===== config.mk =====
export PLATFORM = asap7
export DESIGN_NAME = bfly_stage_ctrl_flat
export DESIGN_NICKNAME = d
export VERILOG_FILES = /design/src/rtl/bfly_stage_if.sv /design/src/rtl/bfly_stage_ctrl.sv /design/src/flat_wrapper.sv
export SDC_FILE = /design/constraint.sdc
export NUM_CORES = 1
export LEC_CHECK = 0
export ABC_AREA = 1
export BUFFER_PORTS_ARGS = -buffer_cell BUFx2_ASAP7_75t_R
export CAP_MARGIN = 20
export CORE_ASPECT_RATIO = 1.1
export CORE_MARGIN = 2
export CORE_UTILIZATION = 50
export CORNER = TC
export DETAILED_ROUTE_END_ITERATION = 10
export GPL_TIMING_DRIVEN = 0
export PLACE_DENSITY = 0.76
export SLEW_MARGIN = 0
export SYNTH_ARGS = -nofsm -noshare
export SYNTH_HDL_FRONTEND = slang
export SYNTH_SLANG_ARGS = --single-unit

===== constraint.sdc =====
# times in ps, capacitances in fF
create_clock -name clk -period 205 [get_ports clk]
set_input_delay 41 -clock clk [delete_from_list [all_inputs] [get_ports clk]]
set_output_delay 41 -clock clk [all_outputs]
set_load 1 [all_outputs]

===== src/rtl/bfly_stage_if.sv =====
// Beat-stream and control bundle between an upstream sample source and the
// butterfly stage controller.
interface bfly_stage_if #(
  parameter int AW = 4
);
  logic          valid_in;
  logic          sop_in;
  logic          clr_err;
  logic          sr_write;
  logic          sr_read;
  logic          bfly_en;
  logic [AW-1:0] tw_addr;
  logic          out_sel;
  logic          valid_out;
  logic          sop_out;
  logic          eop_out;
  logic          busy;
  logic          err_overrun;
  logic          err_sync;

  modport master (
    output valid_in, sop_in, clr_err,
    input  sr_write, sr_read, bfly_en, tw_addr, out_sel,
    input  valid_out, sop_out, eop_out, busy, err_overrun, err_sync
  );

  modport slave (
    input  valid_in, sop_in, clr_err,
    output sr_write, sr_read, bfly_en, tw_addr, out_sel,
    output valid_out, sop_out, eop_out, busy, err_overrun, err_sync
  );
endinterface


===== src/rtl/bfly_stage_ctrl.sv =====
// Sequencer for one radix-2 butterfly stage: fills a half-frame delay line,
// computes against the second half, then drains the stored differences.
module bfly_stage_ctrl #(
  parameter int NUM  = 16,
  parameter int DATA = 512,
  parameter int HALF = DATA / NUM / 2,
  parameter int AW   = (HALF > 1) ? $clog2(HALF) : 1
) (
  input  logic      clk,
  input  logic      rstn,
  bfly_stage_if.slave bus
);

  typedef enum logic [1:0] {IDLE, FILL, COMPUTE, DRAIN} state_t;

  localparam logic [AW-1:0] LAST = AW'(HALF - 1);

  state_t        state_q, state_d;
  logic [AW-1:0] cnt_q, cnt_d;
  logic [AW-1:0] tw_q, tw_d;
  logic          wr_d, rd_d, en_d, sel_d;
  logic          ovr_set, sync_set;
  logic          last;

  logic sr_write_q, sr_read_q, bfly_en_q, out_sel_q;
  logic valid_out_q, sop_out_q, eop_out_q, busy_q;
  logic ovr_q, sync_q;

  assign last = (cnt_q == LAST);

  // NOTE: every signal written here gets a default first, so no latch is inferred.
  always_comb begin
    state_d  = state_q;
    cnt_d    = cnt_q;
    tw_d     = tw_q;
    wr_d     = 1'b0;
    rd_d     = 1'b0;
    en_d     = 1'b0;
    sel_d    = 1'b0;
    ovr_set  = 1'b0;
    sync_set = 1'b0;

    unique case (state_q)
      IDLE: begin
        if (bus.valid_in && bus.sop_in) begin
          state_d = FILL;
          cnt_d   = AW'(1);
          wr_d    = 1'b1;
        end
      end

      FILL, COMPUTE: begin
        if (bus.valid_in) begin
          if (bus.sop_in) begin
            // A fresh start-of-frame abandons the current frame; its beat
            // becomes beat 0 of the new one.
            sync_set = 1'b1;
            state_d  = FILL;
            cnt_d    = AW'(1);
            wr_d     = 1'b1;
          end else begin
            cnt_d = last ? '0 : cnt_q + AW'(1);
            if (state_q == FILL) begin
              wr_d = 1'b1;
              if (last) state_d = COMPUTE;
            end else begin
              rd_d = 1'b1;
              en_d = 1'b1;
              tw_d = cnt_q;
              if (last) state_d = DRAIN;
            end
          end
        end
      end

      DRAIN: begin
        // Drain runs unconditionally; any beat offered now is lost.
        rd_d    = 1'b1;
        sel_d   = 1'b1;
        cnt_d   = last ? '0 : cnt_q + AW'(1);
        ovr_set = bus.valid_in;
        if (last) state_d = IDLE;
      end

      default: state_d = IDLE;
    endcase
  end

  // NOTE: sequential state uses non-blocking assignments so every flop samples pre-edge values.
  always_ff @(posedge clk or negedge rstn) begin
    if (!rstn) begin
      state_q     <= IDLE;
      cnt_q       <= '0;
      tw_q        <= '0;
      sr_write_q  <= 1'b0;
      sr_read_q   <= 1'b0;
      bfly_en_q   <= 1'b0;
      out_sel_q   <= 1'b0;
      valid_out_q <= 1'b0;
      sop_out_q   <= 1'b0;
      eop_out_q   <= 1'b0;
      busy_q      <= 1'b0;
      ovr_q       <= 1'b0;
      sync_q      <= 1'b0;
    end else begin
      state_q    <= state_d;
      cnt_q      <= cnt_d;
      tw_q       <= tw_d;
      sr_write_q <= wr_d;
      sr_read_q  <= rd_d;
      bfly_en_q  <= en_d;
      out_sel_q  <= sel_d;
      busy_q     <= (state_d != IDLE);

      // Output beat follows its compute or drain strobe by one cycle.
      valid_out_q <= bfly_en_q | out_sel_q;
      sop_out_q   <= bfly_en_q && (tw_q == '0);
      // Only the final drain strobe coincides with the FSM back in IDLE.
      eop_out_q   <= out_sel_q && (state_q == IDLE);

      if (ovr_set)          ovr_q <= 1'b1;
      else if (bus.clr_err) ovr_q <= 1'b0;

      if (sync_set)         sync_q <= 1'b1;
      else if (bus.clr_err) sync_q <= 1'b0;
    end
  end

  assign bus.sr_write    = sr_write_q;
  assign bus.sr_read     = sr_read_q;
  assign bus.bfly_en     = bfly_en_q;
  assign bus.tw_addr     = tw_q;
  assign bus.out_sel     = out_sel_q;
  assign bus.valid_out   = valid_out_q;
  assign bus.sop_out     = sop_out_q;
  assign bus.eop_out     = eop_out_q;
  assign bus.busy        = busy_q;
  assign bus.err_overrun = ovr_q;
  assign bus.err_sync    = sync_q;

endmodule


===== src/flat_wrapper.sv =====
// flat-port wrapper written by rule: the top's interface ports become plain ports
module bfly_stage_ctrl_flat 
#(
  parameter int NUM  = 16,
  parameter int DATA = 512,
  parameter int HALF = DATA / NUM / 2,
  parameter int AW   = (HALF > 1) ? $clog2(HALF) : 1
)
  (clk, rstn, bus_valid_in, bus_sop_in, bus_clr_err, bus_sr_write, bus_sr_read, bus_bfly_en, bus_tw_addr, bus_out_sel, bus_valid_out, bus_sop_out, bus_eop_out, bus_busy, bus_err_overrun, bus_err_sync);
  bfly_stage_if #(.AW(AW)) bus_i ();
  input  logic clk;
  input  logic rstn;
  input wire logic [$bits(bus_i.valid_in)-1:0] bus_valid_in;
  input wire logic [$bits(bus_i.sop_in)-1:0] bus_sop_in;
  input wire logic [$bits(bus_i.clr_err)-1:0] bus_clr_err;
  output wire logic [$bits(bus_i.sr_write)-1:0] bus_sr_write;
  output wire logic [$bits(bus_i.sr_read)-1:0] bus_sr_read;
  output wire logic [$bits(bus_i.bfly_en)-1:0] bus_bfly_en;
  output wire logic [$bits(bus_i.tw_addr)-1:0] bus_tw_addr;
  output wire logic [$bits(bus_i.out_sel)-1:0] bus_out_sel;
  output wire logic [$bits(bus_i.valid_out)-1:0] bus_valid_out;
  output wire logic [$bits(bus_i.sop_out)-1:0] bus_sop_out;
  output wire logic [$bits(bus_i.eop_out)-1:0] bus_eop_out;
  output wire logic [$bits(bus_i.busy)-1:0] bus_busy;
  output wire logic [$bits(bus_i.err_overrun)-1:0] bus_err_overrun;
  output wire logic [$bits(bus_i.err_sync)-1:0] bus_err_sync;
  assign bus_i.valid_in = bus_valid_in;
  assign bus_i.sop_in = bus_sop_in;
  assign bus_i.clr_err = bus_clr_err;
  assign bus_sr_write = bus_i.sr_write;
  assign bus_sr_read = bus_i.sr_read;
  assign bus_bfly_en = bus_i.bfly_en;
  assign bus_tw_addr = bus_i.tw_addr;
  assign bus_out_sel = bus_i.out_sel;
  assign bus_valid_out = bus_i.valid_out;
  assign bus_sop_out = bus_i.sop_out;
  assign bus_eop_out = bus_i.eop_out;
  assign bus_busy = bus_i.busy;
  assign bus_err_overrun = bus_i.err_overrun;
  assign bus_err_sync = bus_i.err_sync;
  bfly_stage_ctrl #(.NUM(NUM), .DATA(DATA), .HALF(HALF), .AW(AW)) u_core (.clk(clk), .rstn(rstn), .bus(bus_i));
endmodule

==> results.json, run 1 <==
{
  "yosysTopAreaCell": "DFFASRHQNx1_ASAP7_75t_R",
  "layout_worst_path_cycle_share": 1.02,
  "grtUsageTotal": 0.0342,
  "grt_pass1_vias": 965,
  "detailroute.wirelength.m4_um": 15,
  "synth.cell_area_um2": 15.2,
  "drive_gt1_frac": 0.303,
  "timing_worst_slew_pin_value_ps": 85.0,
  "boundary_pins": 19,
  "remaining_drc_errors": 0,
  "finish.net_count": 162,
  "dp.cells": 183,
  "finalSetupViolCount": 4,
  "clock-sinks": 20,
  "ys_seq_area_frac": 0.498,
  "vdd_ir_max_mv": 7.44,
  "horizontal_die_dimension_um": 9.26,
  "vias_per_cell": 5.11,
  "route.layer.m2.wl_um": 99,
  "cts_max_level": 1,
  "rsz_0062_raised_after_global_routing": "yes",
  "grt.m4_usage": 0.0132,
  "async_flop_share": 1.00,
  "globalRoutem2Util": 0.0689,
  "synth_common_cells": "INVx1_ASAP7_75t_R, DFFASRHQNx1_ASAP7_75t_R, NAND2x1_ASAP7_75t_R",
  "vias": 997,
  "global_route_wire_length_before_repair_um": 411,
  "fp.dieH_um": 9.79,
  "rows": 20,
  "area_growth_syn_to_fin_pct": 27.9,
  "timing_hold_violations_final": 0,
  "synth.top_cell.area_share": 0.498,
  "finalMaxSlewViolations": 0,
  "synth_cell_type_count": 22,
  "post_drt_wl_per_cell_um": 1.29,
  "max_cap_viol_count": 0,
  "clock_latency_ps": 46,
  "setup_slack_ps": -4.27,
  "cts_buffer_depth": 2,
  "busiest_layer": "M3",
  "run_status": "finished, violations left",
  "grt_max_degree": 21,
  "final_period_minus_worst_setup_slack_ps": 209,
  "timing.max_slew.rel_slack": 0.734,
  "n_antenna_cell": 0,
  "hold-worst-slack_ps": 14.7,
  "postSynthAreaPerCell_um2": 0.144,
  "yosysWarningCount": 1,
  "cp_data_required_time_ps": 233,
  "cts-buffers-inserted": 3,
  "cts.repair.resized": 0,
  "hold_path_class": "input pin to flop",
  "coreArea_um2": 28.0,
  "postLayoutCoreUtil": 0.695,
  "achievable-frequency_mhz": 4780,
  "fp.dieArea_um2": 90.6,
  "static_leakage_power_nw": 14.2,
  "portBuffers": 18,
  "clkTransAtPathRegs_ps": 32,
  "synth_cells": 106,
  "routed_wl_um": 251,
  "worst_ep_arrival_time_ps": 237,
  "seq_cells_post_synth": 20,
  "firstDrtPassIters": 2,
  "worst_r2r_path_depth": 6,
  "dp.final_hpwl_um": 192,
  "crit_fanout": 8,
  "hold_depth": 3,
  "grt_overflow": 0,
  "routabilityCongestion": 0.501,
  "finalPower_mw": 0.332,
  "pwr_density_cell_nw_per_um2": 17100,
  "place_worst_setup_slack_ps": -10.7,
  "detailed_route_iter0_violations": 21,
  "use_m3": 0.0696,
  "m3_length_um": 126,
  "synth_most_common_cell": "INVx1_ASAP7_75t_R",
  "finalClockSkew_ps": 3.60,
  "timing.setup.critical_path_class": "flop to flop",
  "ys_top_cells_by_area": "DFFASRHQNx1_ASAP7_75t_R, INVx1_ASAP7_75t_R, NAND2x1_ASAP7_75t_R",
  "endpoint_kind": "flop",
  "clockRootBuffer": "BUFx2_ASAP7_75t_R",
  "tritoncts": "built",
  "fin_cells": 195,
  "start_util": 0.544,
  "postSynth.topFlopCell": "DFFASRHQNx1_ASAP7_75t_R",
  "violations": "setup timing",
  "timing.critical_path.from_type": "flop",
  "drtAntennaViolNets": 0
}
==> layout make-up <==
type                            instances  area, um^2
Multi-Input combinational cell         55        5.92
Buffer                                  2       0.292
Fill cell                             144        8.53
Sequential cell                        20        7.58
Tap cell                               40        1.17
Timing Repair Buffer                   28        2.23
Inverter                               27        1.18
Clock buffer                            3       0.219
Tie cell                               20       0.875
==> cells in the final DEF (no fill, tap or decap) <==
cell | Yosys | final
AOI21x1_ASAP7_75t_R | 3 | 3
BUFx6f_ASAP7_75t_R | 2 | 3
AND2x4_ASAP7_75t_R | 1 | 2
OA211x2_ASAP7_75t_R | 1 | 1
DFFASRHQNx1_ASAP7_75t_R | 20 | 20
AND5x1_ASAP7_75t_R | 1 | 1
AND3x4_ASAP7_75t_R | 1 | 1
NOR2x2_ASAP7_75t_R | 1 | 1
NAND2x1_ASAP7_75t_R | 11 | 11
AO32x1_ASAP7_75t_R | 2 | 2
AO21x2_ASAP7_75t_R | 5 | 5
NAND3x1_ASAP7_75t_R | 1 | 1
NAND2x2_ASAP7_75t_R | 3 | 3
AND2x2_ASAP7_75t_R | 2 | 1
BUFx2_ASAP7_75t_R | 0 | 22
OAI21x1_ASAP7_75t_R | 7 | 7
OR3x1_ASAP7_75t_R | 1 | 1
BUFx3_ASAP7_75t_R | 0 | 8
AO21x1_ASAP7_75t_R | 5 | 5
NOR2x1_ASAP7_75t_R | 9 | 9
TIEHIx1_ASAP7_75t_R | 1 | 20
INVx1_ASAP7_75t_R | 27 | 27
XOR2x1_ASAP7_75t_R | 1 | 1
==> state kept, by name, indices dropped and copies added, names as in the netlist <==
name                    flops
u_core.bus.bfly_en          1
u_core.bus.out_sel          1
u_core.bus.sr_write         1
u_core.bus.valid_out        1
u_core.cnt_q                4
u_core.bus.busy             1
u_core.state_q              2
u_core.bus.sr_read          1
u_core.bus.eop_out          1
u_core.bus.err_overrun      1
u_core.bus.err_sync         1
u_core.bus.tw_addr          4
u_core.bus.sop_out          1
==> final timing paths <==
path	endpoint	slack [ps]	from
worst max-delay path	u_core.cnt_q[2]	-4	u_core.state_q[1]
worst min-delay path	u_core.bus.err_sync	15	bus_clr_err
worst max register to register	u_core.cnt_q[2]	-4	u_core.state_q[1]
worst min register to register	u_core.bus.valid_out	54	u_core.bus.bfly_en
max in group asynchronous	u_core.cnt_q[2]	166	rstn
min in group asynchronous	u_core.bus.eop_out	16	rstn
==> cells by family (layout without fill, tap and decap cells) <==
logic type	count (synthesis)	after routing	share of synthesized area
and+or+nand+nor	31	31	0.212
buffers and inverters	30	60	0.114
AOI/OAI and AO/OA	23	23	0.162
DFF	20	20	0.498
other	1	20	0.00287
xor gates and xnor gates	1	1	0.0115
==> report_power, final <==
group          switching, mW  internal [mW]  leakage [nW]
clock network         0.0334         0.0153         0.205
registers            0.00868          0.105          3.26
logic                 0.0945         0.0757          10.8
==> layer usage <==
| layer | up-vias | part of all wire |
|---|---|---|
| M1 | 397 | - |
| M2 | 550 | 0.39 |
| M3 | 37 | 0.50 |
| M4 | 13 | 0.060 |
| M5 | 0 | 0.032 |
| M6 | 0 | 0 |
| M7 | - | 0 |
==> worst max-delay path: stages (launching register included) <==
cell and delay, ps:
DFFASRHQNx1_ASAP7_75t_R 64, BUFx6f_ASAP7_75t_R 24, NAND2x2_ASAP7_75t_R 13, AO21x2_ASAP7_75t_R 32, NAND2x2_ASAP7_75t_R 29, NAND2x1_ASAP7_75t_R 17, OAI21x1_ASAP7_75t_R 10
==> metrics by stage <==
stage	instance area, um^2	TNS, ps
2_1_floorplan	16.1	0
3_3_place_gp	18.6	-33.6
3_5_place_dp	18.6	-51.2
4_1_cts	19.5	-10.2
5_1_grt	19.5	-49.6
6_report	19.5	-13.1
==> repair_timing <==
action,in CTS,in global routing
endpoints found under the hold margin,0,11
setup buffers,7,2
setup endpoints to repair,6,10
hold buffers,0,1
pin swaps,7,2
(Power assumes the default switching activity.)
==> run 2, diff against run 1 <==
--- a/config.mk
+++ b/config.mk
@@ -10,11 +10,11 @@
 export CAP_MARGIN = 20
 export CORE_ASPECT_RATIO = 1.1
 export CORE_MARGIN = 2
-export CORE_UTILIZATION = 50
+export CORE_UTILIZATION = 29
 export CORNER = TC
 export DETAILED_ROUTE_END_ITERATION = 10
 export GPL_TIMING_DRIVEN = 0
-export PLACE_DENSITY = 0.76
+export PLACE_DENSITY = 0.5
 export SLEW_MARGIN = 0
 export SYNTH_ARGS = -nofsm -noshare
 export SYNTH_HDL_FRONTEND = slang
==> run 2 against run 1 <==
Against the previous run: the flow still finishes with violations (setup timing); flip-flop and latch count unchanged; die area increased by 40%; final area increased by 3.3%; largest cell class unchanged; highest routed layer unchanged.
==> results.json, run 2 (synthesis gave the netlist of run 1 again) <==
{
  "finalClockSkew_ps": 3.87,
  "dp.final_hpwl_um": 203,
  "worstPathCellList": "BUFx6f, XOR2x1, NAND2x2, NAND2x2, NAND2x1, OAI21x1",
  "critPathBufInv": 1,
  "cp_data_required_time_ps": 232,
  "grtUsageTotal": 0.0252,
  "vias_per_cell": 4.51,
  "vias": 942,
  "worst_ep_arrival_time_ps": 236,
  "boundary_pins": 19,
  "routabilityCongestion": 0.488,
  "rows": 27,
  "clockRootBuffer": "BUFx2_ASAP7_75t_R",
  "clkTransAtPathRegs_ps": 32,
  "global_route_wire_length_before_repair_um": 416,
  "swShare": 0.412,
  "horizontal_die_dimension_um": 10.9,
  "remaining_drc_errors": 0,
  "timing_worst_slew_pin_value_ps": 86.2,
  "drive_gt1_frac": 0.310,
  "fp.dieH_um": 11.6,
  "crit_fanout": 8,
  "delay_of_the_slowest_cell_on_the_worst_path_ps": 64,
  "clock-sinks": 20,
  "violations": "setup timing",
  "timing.setup.critical_path_class": "flop to flop",
  "endpoint_kind": "flop",
  "cp_top_family": "flip-flops",
  "cp_slowest_cell": "DFFASRHQNx1_ASAP7_75t_R",
  "critPathLaunch": "u_core.state_q[0]",
  "cts_max_level": 1,
  "coreArea_um2": 49.6,
  "vdd_ir_max_mv": 3.38,
  "critPathMostFrequentCell": "NAND2x2_ASAP7_75t_R",
  "static_leakage_power_nw": 15.0,
  "clkPwrFrac": 0.147,
  "reg2reg_from": "u_core.state_q[0]",
  "final_period_minus_worst_setup_slack_ps": 209,
  "postLayoutCoreUtil": 0.405,
  "switchingPower_mw": 0.135,
  "timing.critical_path.from_type": "flop",
  "layout_worst_path_cycle_share": 1.02,
  "n_antenna_cell": 0,
  "achievable-frequency_mhz": 4790,
  "max_cap_viol_count": 0,
  "post_drt_wl_per_cell_um": 1.20,
  "p_int_mw": 0.192,
  "finalMaxSlewViolations": 0,
  "setup_slack_ps": -3.71,
  "run_status": "finished, violations left",
  "fp.dieArea_um2": 126,
  "final_cell_mix": "INVx1_ASAP7_75t_R, BUFx2_ASAP7_75t_R, DFFASRHQNx1_ASAP7_75t_R, TIEHIx1_ASAP7_75t_R, NAND2x1_ASAP7_75t_R",
  "routed_wl_um": 250,
  "area_growth_syn_to_fin_pct": 32.1,
  "firstDrtPassIters": 2,
  "seq_power_share": 0.353,
  "timing_hold_violations_final": 0,
  "timing.max_slew.rel_slack": 0.731,
  "hold_path_class": "input pin to asynchronous set/reset pin",
  "tritoncts": "built",
  "mostFrequentLayoutCell": "INVx1_ASAP7_75t_R",
  "rsz_0062_raised_after_global_routing": "yes",
  "grt_pass1_vias": 950,
  "finalSetupViolCount": 4,
  "cts-buffers-inserted": 3,
  "start_util": 0.307,
  "finalPower_mw": 0.327,
  "pwr_density_cell_nw_per_um2": 16300,
  "drtAntennaViolNets": 0,
  "combinationalPowerShare": 0.500,
  "cts_buffer_depth": 2,
  "grt_max_degree": 21,
  "grt_overflow": 0,
  "finish.net_count": 162,
  "detailed_route_iter0_violations": 15,
  "portBuffers": 18,
  "clock_latency_ps": 45
}
==> run 2: cell types whose count changed in the layout (fill, tap and decap cells not counted) <==
| cell | change |
|---|---|
| AND2x2_ASAP7_75t_R | -1 |
| NOR2x2_ASAP7_75t_R | +1 |
| AND2x4_ASAP7_75t_R | +1 |
| BUFx12f_ASAP7_75t_R | +1 |
| NOR2x1_ASAP7_75t_R | -1 |
| BUFx6f_ASAP7_75t_R | -1 |
==> run 2: per-stage QoR <==
| step | worst slack, ps | cell area (um^2) | TNS (ps) | hold WS [ps] | std cells |
|---|---|---|---|---|---|
| final | -3.71 | 20.1 | -12.3 | 15.1 | 209 |
| after global routing | -11.5 | 20.1 | -50.3 | 11.7 | 209 |
| after floorplan | 0.560 | 16.1 | 0 | 19.8 | 125 |
| after CTS | -4.09 | 19.7 | -15.3 | 12.8 | 205 |
| after detailed placement | -10.9 | 19.0 | -52.2 | 56.0 | 197 |
| after global placement | -8.94 | 19.0 | -40.5 | 55.8 | 197 |
==> run 2: power groups by stage <==
stage	sequential (mW)	combinational (mW)	clock [mW]
final	0.116	0.163	0.0480
after global routing	0.116	0.172	0.0534
after CTS	0.116	0.151	0.0508
after detailed placement	0.119	0.132	0
after global placement	0.119	0.131	0
after floorplan	0.118	0.112	0
==> run 2: final timing paths <==
kind	end	slack, ps	depth (start not counted)
setup / recovery	u_core.cnt_q[1]	-4	6
hold / removal	u_core.bus.busy	15	2
setup reg to reg	u_core.cnt_q[1]	-4	6
hold reg to reg	u_core.bus.valid_out	50	1
max in group asynchronous	u_core.bus.sop_out	164	2
min in group clk	u_core.bus.err_overrun	15	3
==> run 2: final cells by class <==
class                           count  area (um^2)
Fill cell                         292         29.5
Multi-Input combinational cell     55         6.04
Sequential cell                    20         7.58
Timing Repair Buffer               27         2.08
Clock buffer                        3        0.219
Tap cell                           54         1.57
Buffer                              3        0.554
Inverter                           27         1.18
Tie cell                           20        0.875
==> run 2: worst reg2reg max path: cells and delay by family, from the launching register on <==
kind	cells	stage delay, ps
buffers and inverters	1	25
and+or+nand+nor	3	62
AOI/OAI and AO/OA	1	10
DFF	1	64
xor gates and xnor gates	1	30
==> run 2: metal layers <==
| metal | vias up | routed length [um] | track usage |
|---|---|---|---|
| M7 | - | 0 | 0 |
| M3 | 27 | 125 | 0.0520 |
| M4 | 13 | 13 | 0.0112 |
| M5 | 0 | 12 | 0.0120 |
| M6 | 0 | 0 | 0 |
| M2 | 504 | 98 | 0.0476 |
| M1 | 398 | - | - |
==> run 2: what timing repair did <==
action	in CTS	in global routing
endpoints found under the setup margin	6	11
gates resized for setup	1	1
setup buffers	4	4
pin swaps	8	3
hold buffers	1	0
hold endpoints to repair	3	0
==> run 3, diff against run 2 <==
--- a/config.mk
+++ b/config.mk
@@ -6,15 +6,15 @@
 export NUM_CORES = 1
 export LEC_CHECK = 0
 export ABC_AREA = 1
-export BUFFER_PORTS_ARGS = -buffer_cell BUFx2_ASAP7_75t_R
 export CAP_MARGIN = 20
 export CORE_ASPECT_RATIO = 1.1
 export CORE_MARGIN = 2
 export CORE_UTILIZATION = 29
 export CORNER = TC
 export DETAILED_ROUTE_END_ITERATION = 10
+export DONT_BUFFER_PORTS = 1
 export GPL_TIMING_DRIVEN = 0
-export PLACE_DENSITY = 0.5
+export PLACE_DENSITY_LB_ADDON = 0.25
 export SLEW_MARGIN = 0
 export SYNTH_ARGS = -nofsm -noshare
 export SYNTH_HDL_FRONTEND = slang
==> constraint.sdc (replaced) <==
# times in ps, capacitances in fF
create_clock -name clk -period 260 [get_ports clk]
set_input_delay 52 -clock clk [delete_from_list [all_inputs] [get_ports clk]]
set_output_delay 52 -clock clk [all_outputs]
set_load 1 [all_outputs]
==> run 3 against run 2 <==
Against the previous run: the run now ends clean; critical path type unchanged; final area fell by 9.6%; combinational power down 41%; largest cell class unchanged; setup slack better by 46 ps.
==> results.json, run 3 (synthesis gave the netlist of run 1 again) <==
{
  "post_drt_wl_per_cell_um": 1.25,
  "worstHoldStart": "bus_valid_in",
  "mostFrequentLayoutCell": "INVx1_ASAP7_75t_R",
  "start_util": 0.307,
  "worst_r2r_path_depth": 6,
  "cp_data_required_time_ps": 291,
  "drtAntennaViolNets": 0,
  "vias_per_cell": 4.64,
  "cts-buffers-inserted": 3,
  "final_cell_mix": "INVx1_ASAP7_75t_R, DFFASRHQNx1_ASAP7_75t_R, TIEHIx1_ASAP7_75t_R, NAND2x1_ASAP7_75t_R, NOR2x1_ASAP7_75t_R",
  "hold_depth": 1,
  "final_period_minus_worst_setup_slack_ps": 218,
  "achievable-frequency_mhz": 4600,
  "cts.repair.resized": 0,
  "worst_ep_arrival_time_ps": 248,
  "max_cap_viol_count": 0,
  "crit-reg2reg-capture": "u_core.bus.busy",
  "hold_path_class": "input pin to flop",
  "clkTransAtPathRegs_ps": 35,
  "portBuffers": 0,
  "horizontal_die_dimension_um": 10.9,
  "holdBufCountCts": 1,
  "setup-tns-final_ps": 0,
  "timing_hold_violations_final": 0,
  "grt_pass1_vias": 851,
  "boundary_pins": 19,
  "clockRootBuffer": "BUFx2_ASAP7_75t_R",
  "tritoncts": "built",
  "area_growth_syn_to_fin_pct": 19.3,
  "detailed_route_iter0_violations": 16,
  "vdd_ir_max_mv": 2.71,
  "regToRegSetupSlack_ps": 42,
  "global_route_wire_length_before_repair_um": 395,
  "grt_max_degree": 21,
  "remaining_drc_errors": 0,
  "fillCellCount": 243,
  "finalMaxSlewViolations": 0,
  "timing.critical_path.from_type": "flop",
  "clock-sinks": 20,
  "cts_max_level": 1,
  "rsz_0062_raised_after_global_routing": "no",
  "finish.net_count": 137,
  "finalClockSkew_ps": 5.10,
  "crit_fanout": 4,
  "fp.dieArea_um2": 126,
  "timing_worst_slew_pin_value_ps": 89.1,
  "timing.setup.critical_path_class": "flop to flop",
  "static_leakage_power_nw": 12.0,
  "n_antenna_cell": 0,
  "hold-path-endpoint": "u_core.bus.err_sync",
  "vias": 859,
  "endpoint_kind": "flop",
  "number_of_buffers_added_for_setup_after_cts": 0,
  "routabilityCongestion": 0.502,
  "rows": 27,
  "dp.final_hpwl_um": 190,
  "firstDrtPassIters": 2,
  "layout_worst_path_cycle_share": 0.837,
  "hold-worst-slack_ps": 6.96,
  "timing.max_slew.rel_slack": 0.722,
  "run_status": "completed",
  "grt_overflow": 0,
  "routed_wl_um": 232,
  "finalSetupViolCount": 0,
  "fp.dieH_um": 11.6,
  "grtUsageTotal": 0.0240,
  "drive_gt1_frac": 0.176,
  "coreArea_um2": 49.6,
  "pwr_density_cell_nw_per_um2": 13200,
  "clock_latency_ps": 47,
  "reg2reg_from": "u_core.cnt_q[0]",
  "cts_buffer_depth": 2
}
## run 3: cell types whose count changed in the layout (fill, tap and decap cells not counted)
| cell | previous run | this run |
|---|---|---|
| BUFx8_ASAP7_75t_R | 0 | 1 |
| NOR2x1_ASAP7_75t_R | 8 | 9 |
| BUFx3_ASAP7_75t_R | 8 | 0 |
| BUFx2_ASAP7_75t_R | 22 | 5 |
| NOR2x2_ASAP7_75t_R | 2 | 1 |
| AND2x4_ASAP7_75t_R | 3 | 1 |
| AND2x2_ASAP7_75t_R | 0 | 2 |
## run 3: worst max-delay path, cell delays in order, from the launching register on
cell and delay (ps):
DFFASRHQNx1_ASAP7_75t_R 80, NOR2x1_ASAP7_75t_R 34, AND2x2_ASAP7_75t_R 33, INVx1_ASAP7_75t_R 12, OAI21x1_ASAP7_75t_R 13, AOI21x1_ASAP7_75t_R 15
NAND2x1_ASAP7_75t_R 15
## run 3: final cells by class
class	instances	area, um^2	share of cell area
timing repair buffer	2	0.146	0.00803
buffer	3	0.554	0.0305
inverter	27	1.18	0.0650
sequential	20	7.58	0.417
tap	54	1.57	0.0867
multi-input combinational	55	5.86	0.323
clock buffer	4	0.394	0.0217
tie	20	0.875	0.0482
## run 3: through the flow
step,power [mW],util,instances,worst slack [ps],cell area (um^2)
2_1_floorplan,0.181,-,125,54.2,16.1
3_3_place_gp,0.189,0.355,179,45.1,17.6
3_5_place_dp,0.190,0.355,179,44.1,17.6
4_1_cts,0.243,0.365,184,41.3,18.1
5_1_grt,0.251,0.366,185,33.5,18.2
6_report,0.240,0.366,185,42.5,18.2
## run 3: report_power, final
part	switching (mW)	leakage (nW)	internal, mW
logic	0.0629	8.27	0.0340
clock network	0.0271	0.443	0.0248
registers	0.00885	3.26	0.0824
## run 3: routing by layer
metal | track usage | part of all wire | vias to the layer above | wire length, um
M1 | - | - | 348 | -
M2 | 0.0449 | 0.37 | 466 | 86
M3 | 0.0477 | 0.49 | 32 | 114
M4 | 0.00868 | 0.069 | 13 | 16
M5 | 0.0162 | 0.065 | 0 | 15
M6 | 0 | 0 | 0 | 0
M7 | 0 | 0 | - | 0
## run 3: worst max path at each step
stage | startpoint | end | slack, ps | depth (start not counted)
3_3_place_gp | u_core.cnt_q[0] | u_core.bus.busy | 45 | 6
2_1_floorplan | u_core.cnt_q[0] | u_core.bus.busy | 54 | 6
6_report | u_core.cnt_q[0] | u_core.bus.busy | 42 | 6
5_1_grt | u_core.state_q[0] | u_core.cnt_q[1] | 34 | 6
3_5_place_dp | u_core.cnt_q[0] | u_core.bus.busy | 44 | 6
4_1_cts | u_core.cnt_q[0] | u_core.bus.busy | 41 | 6
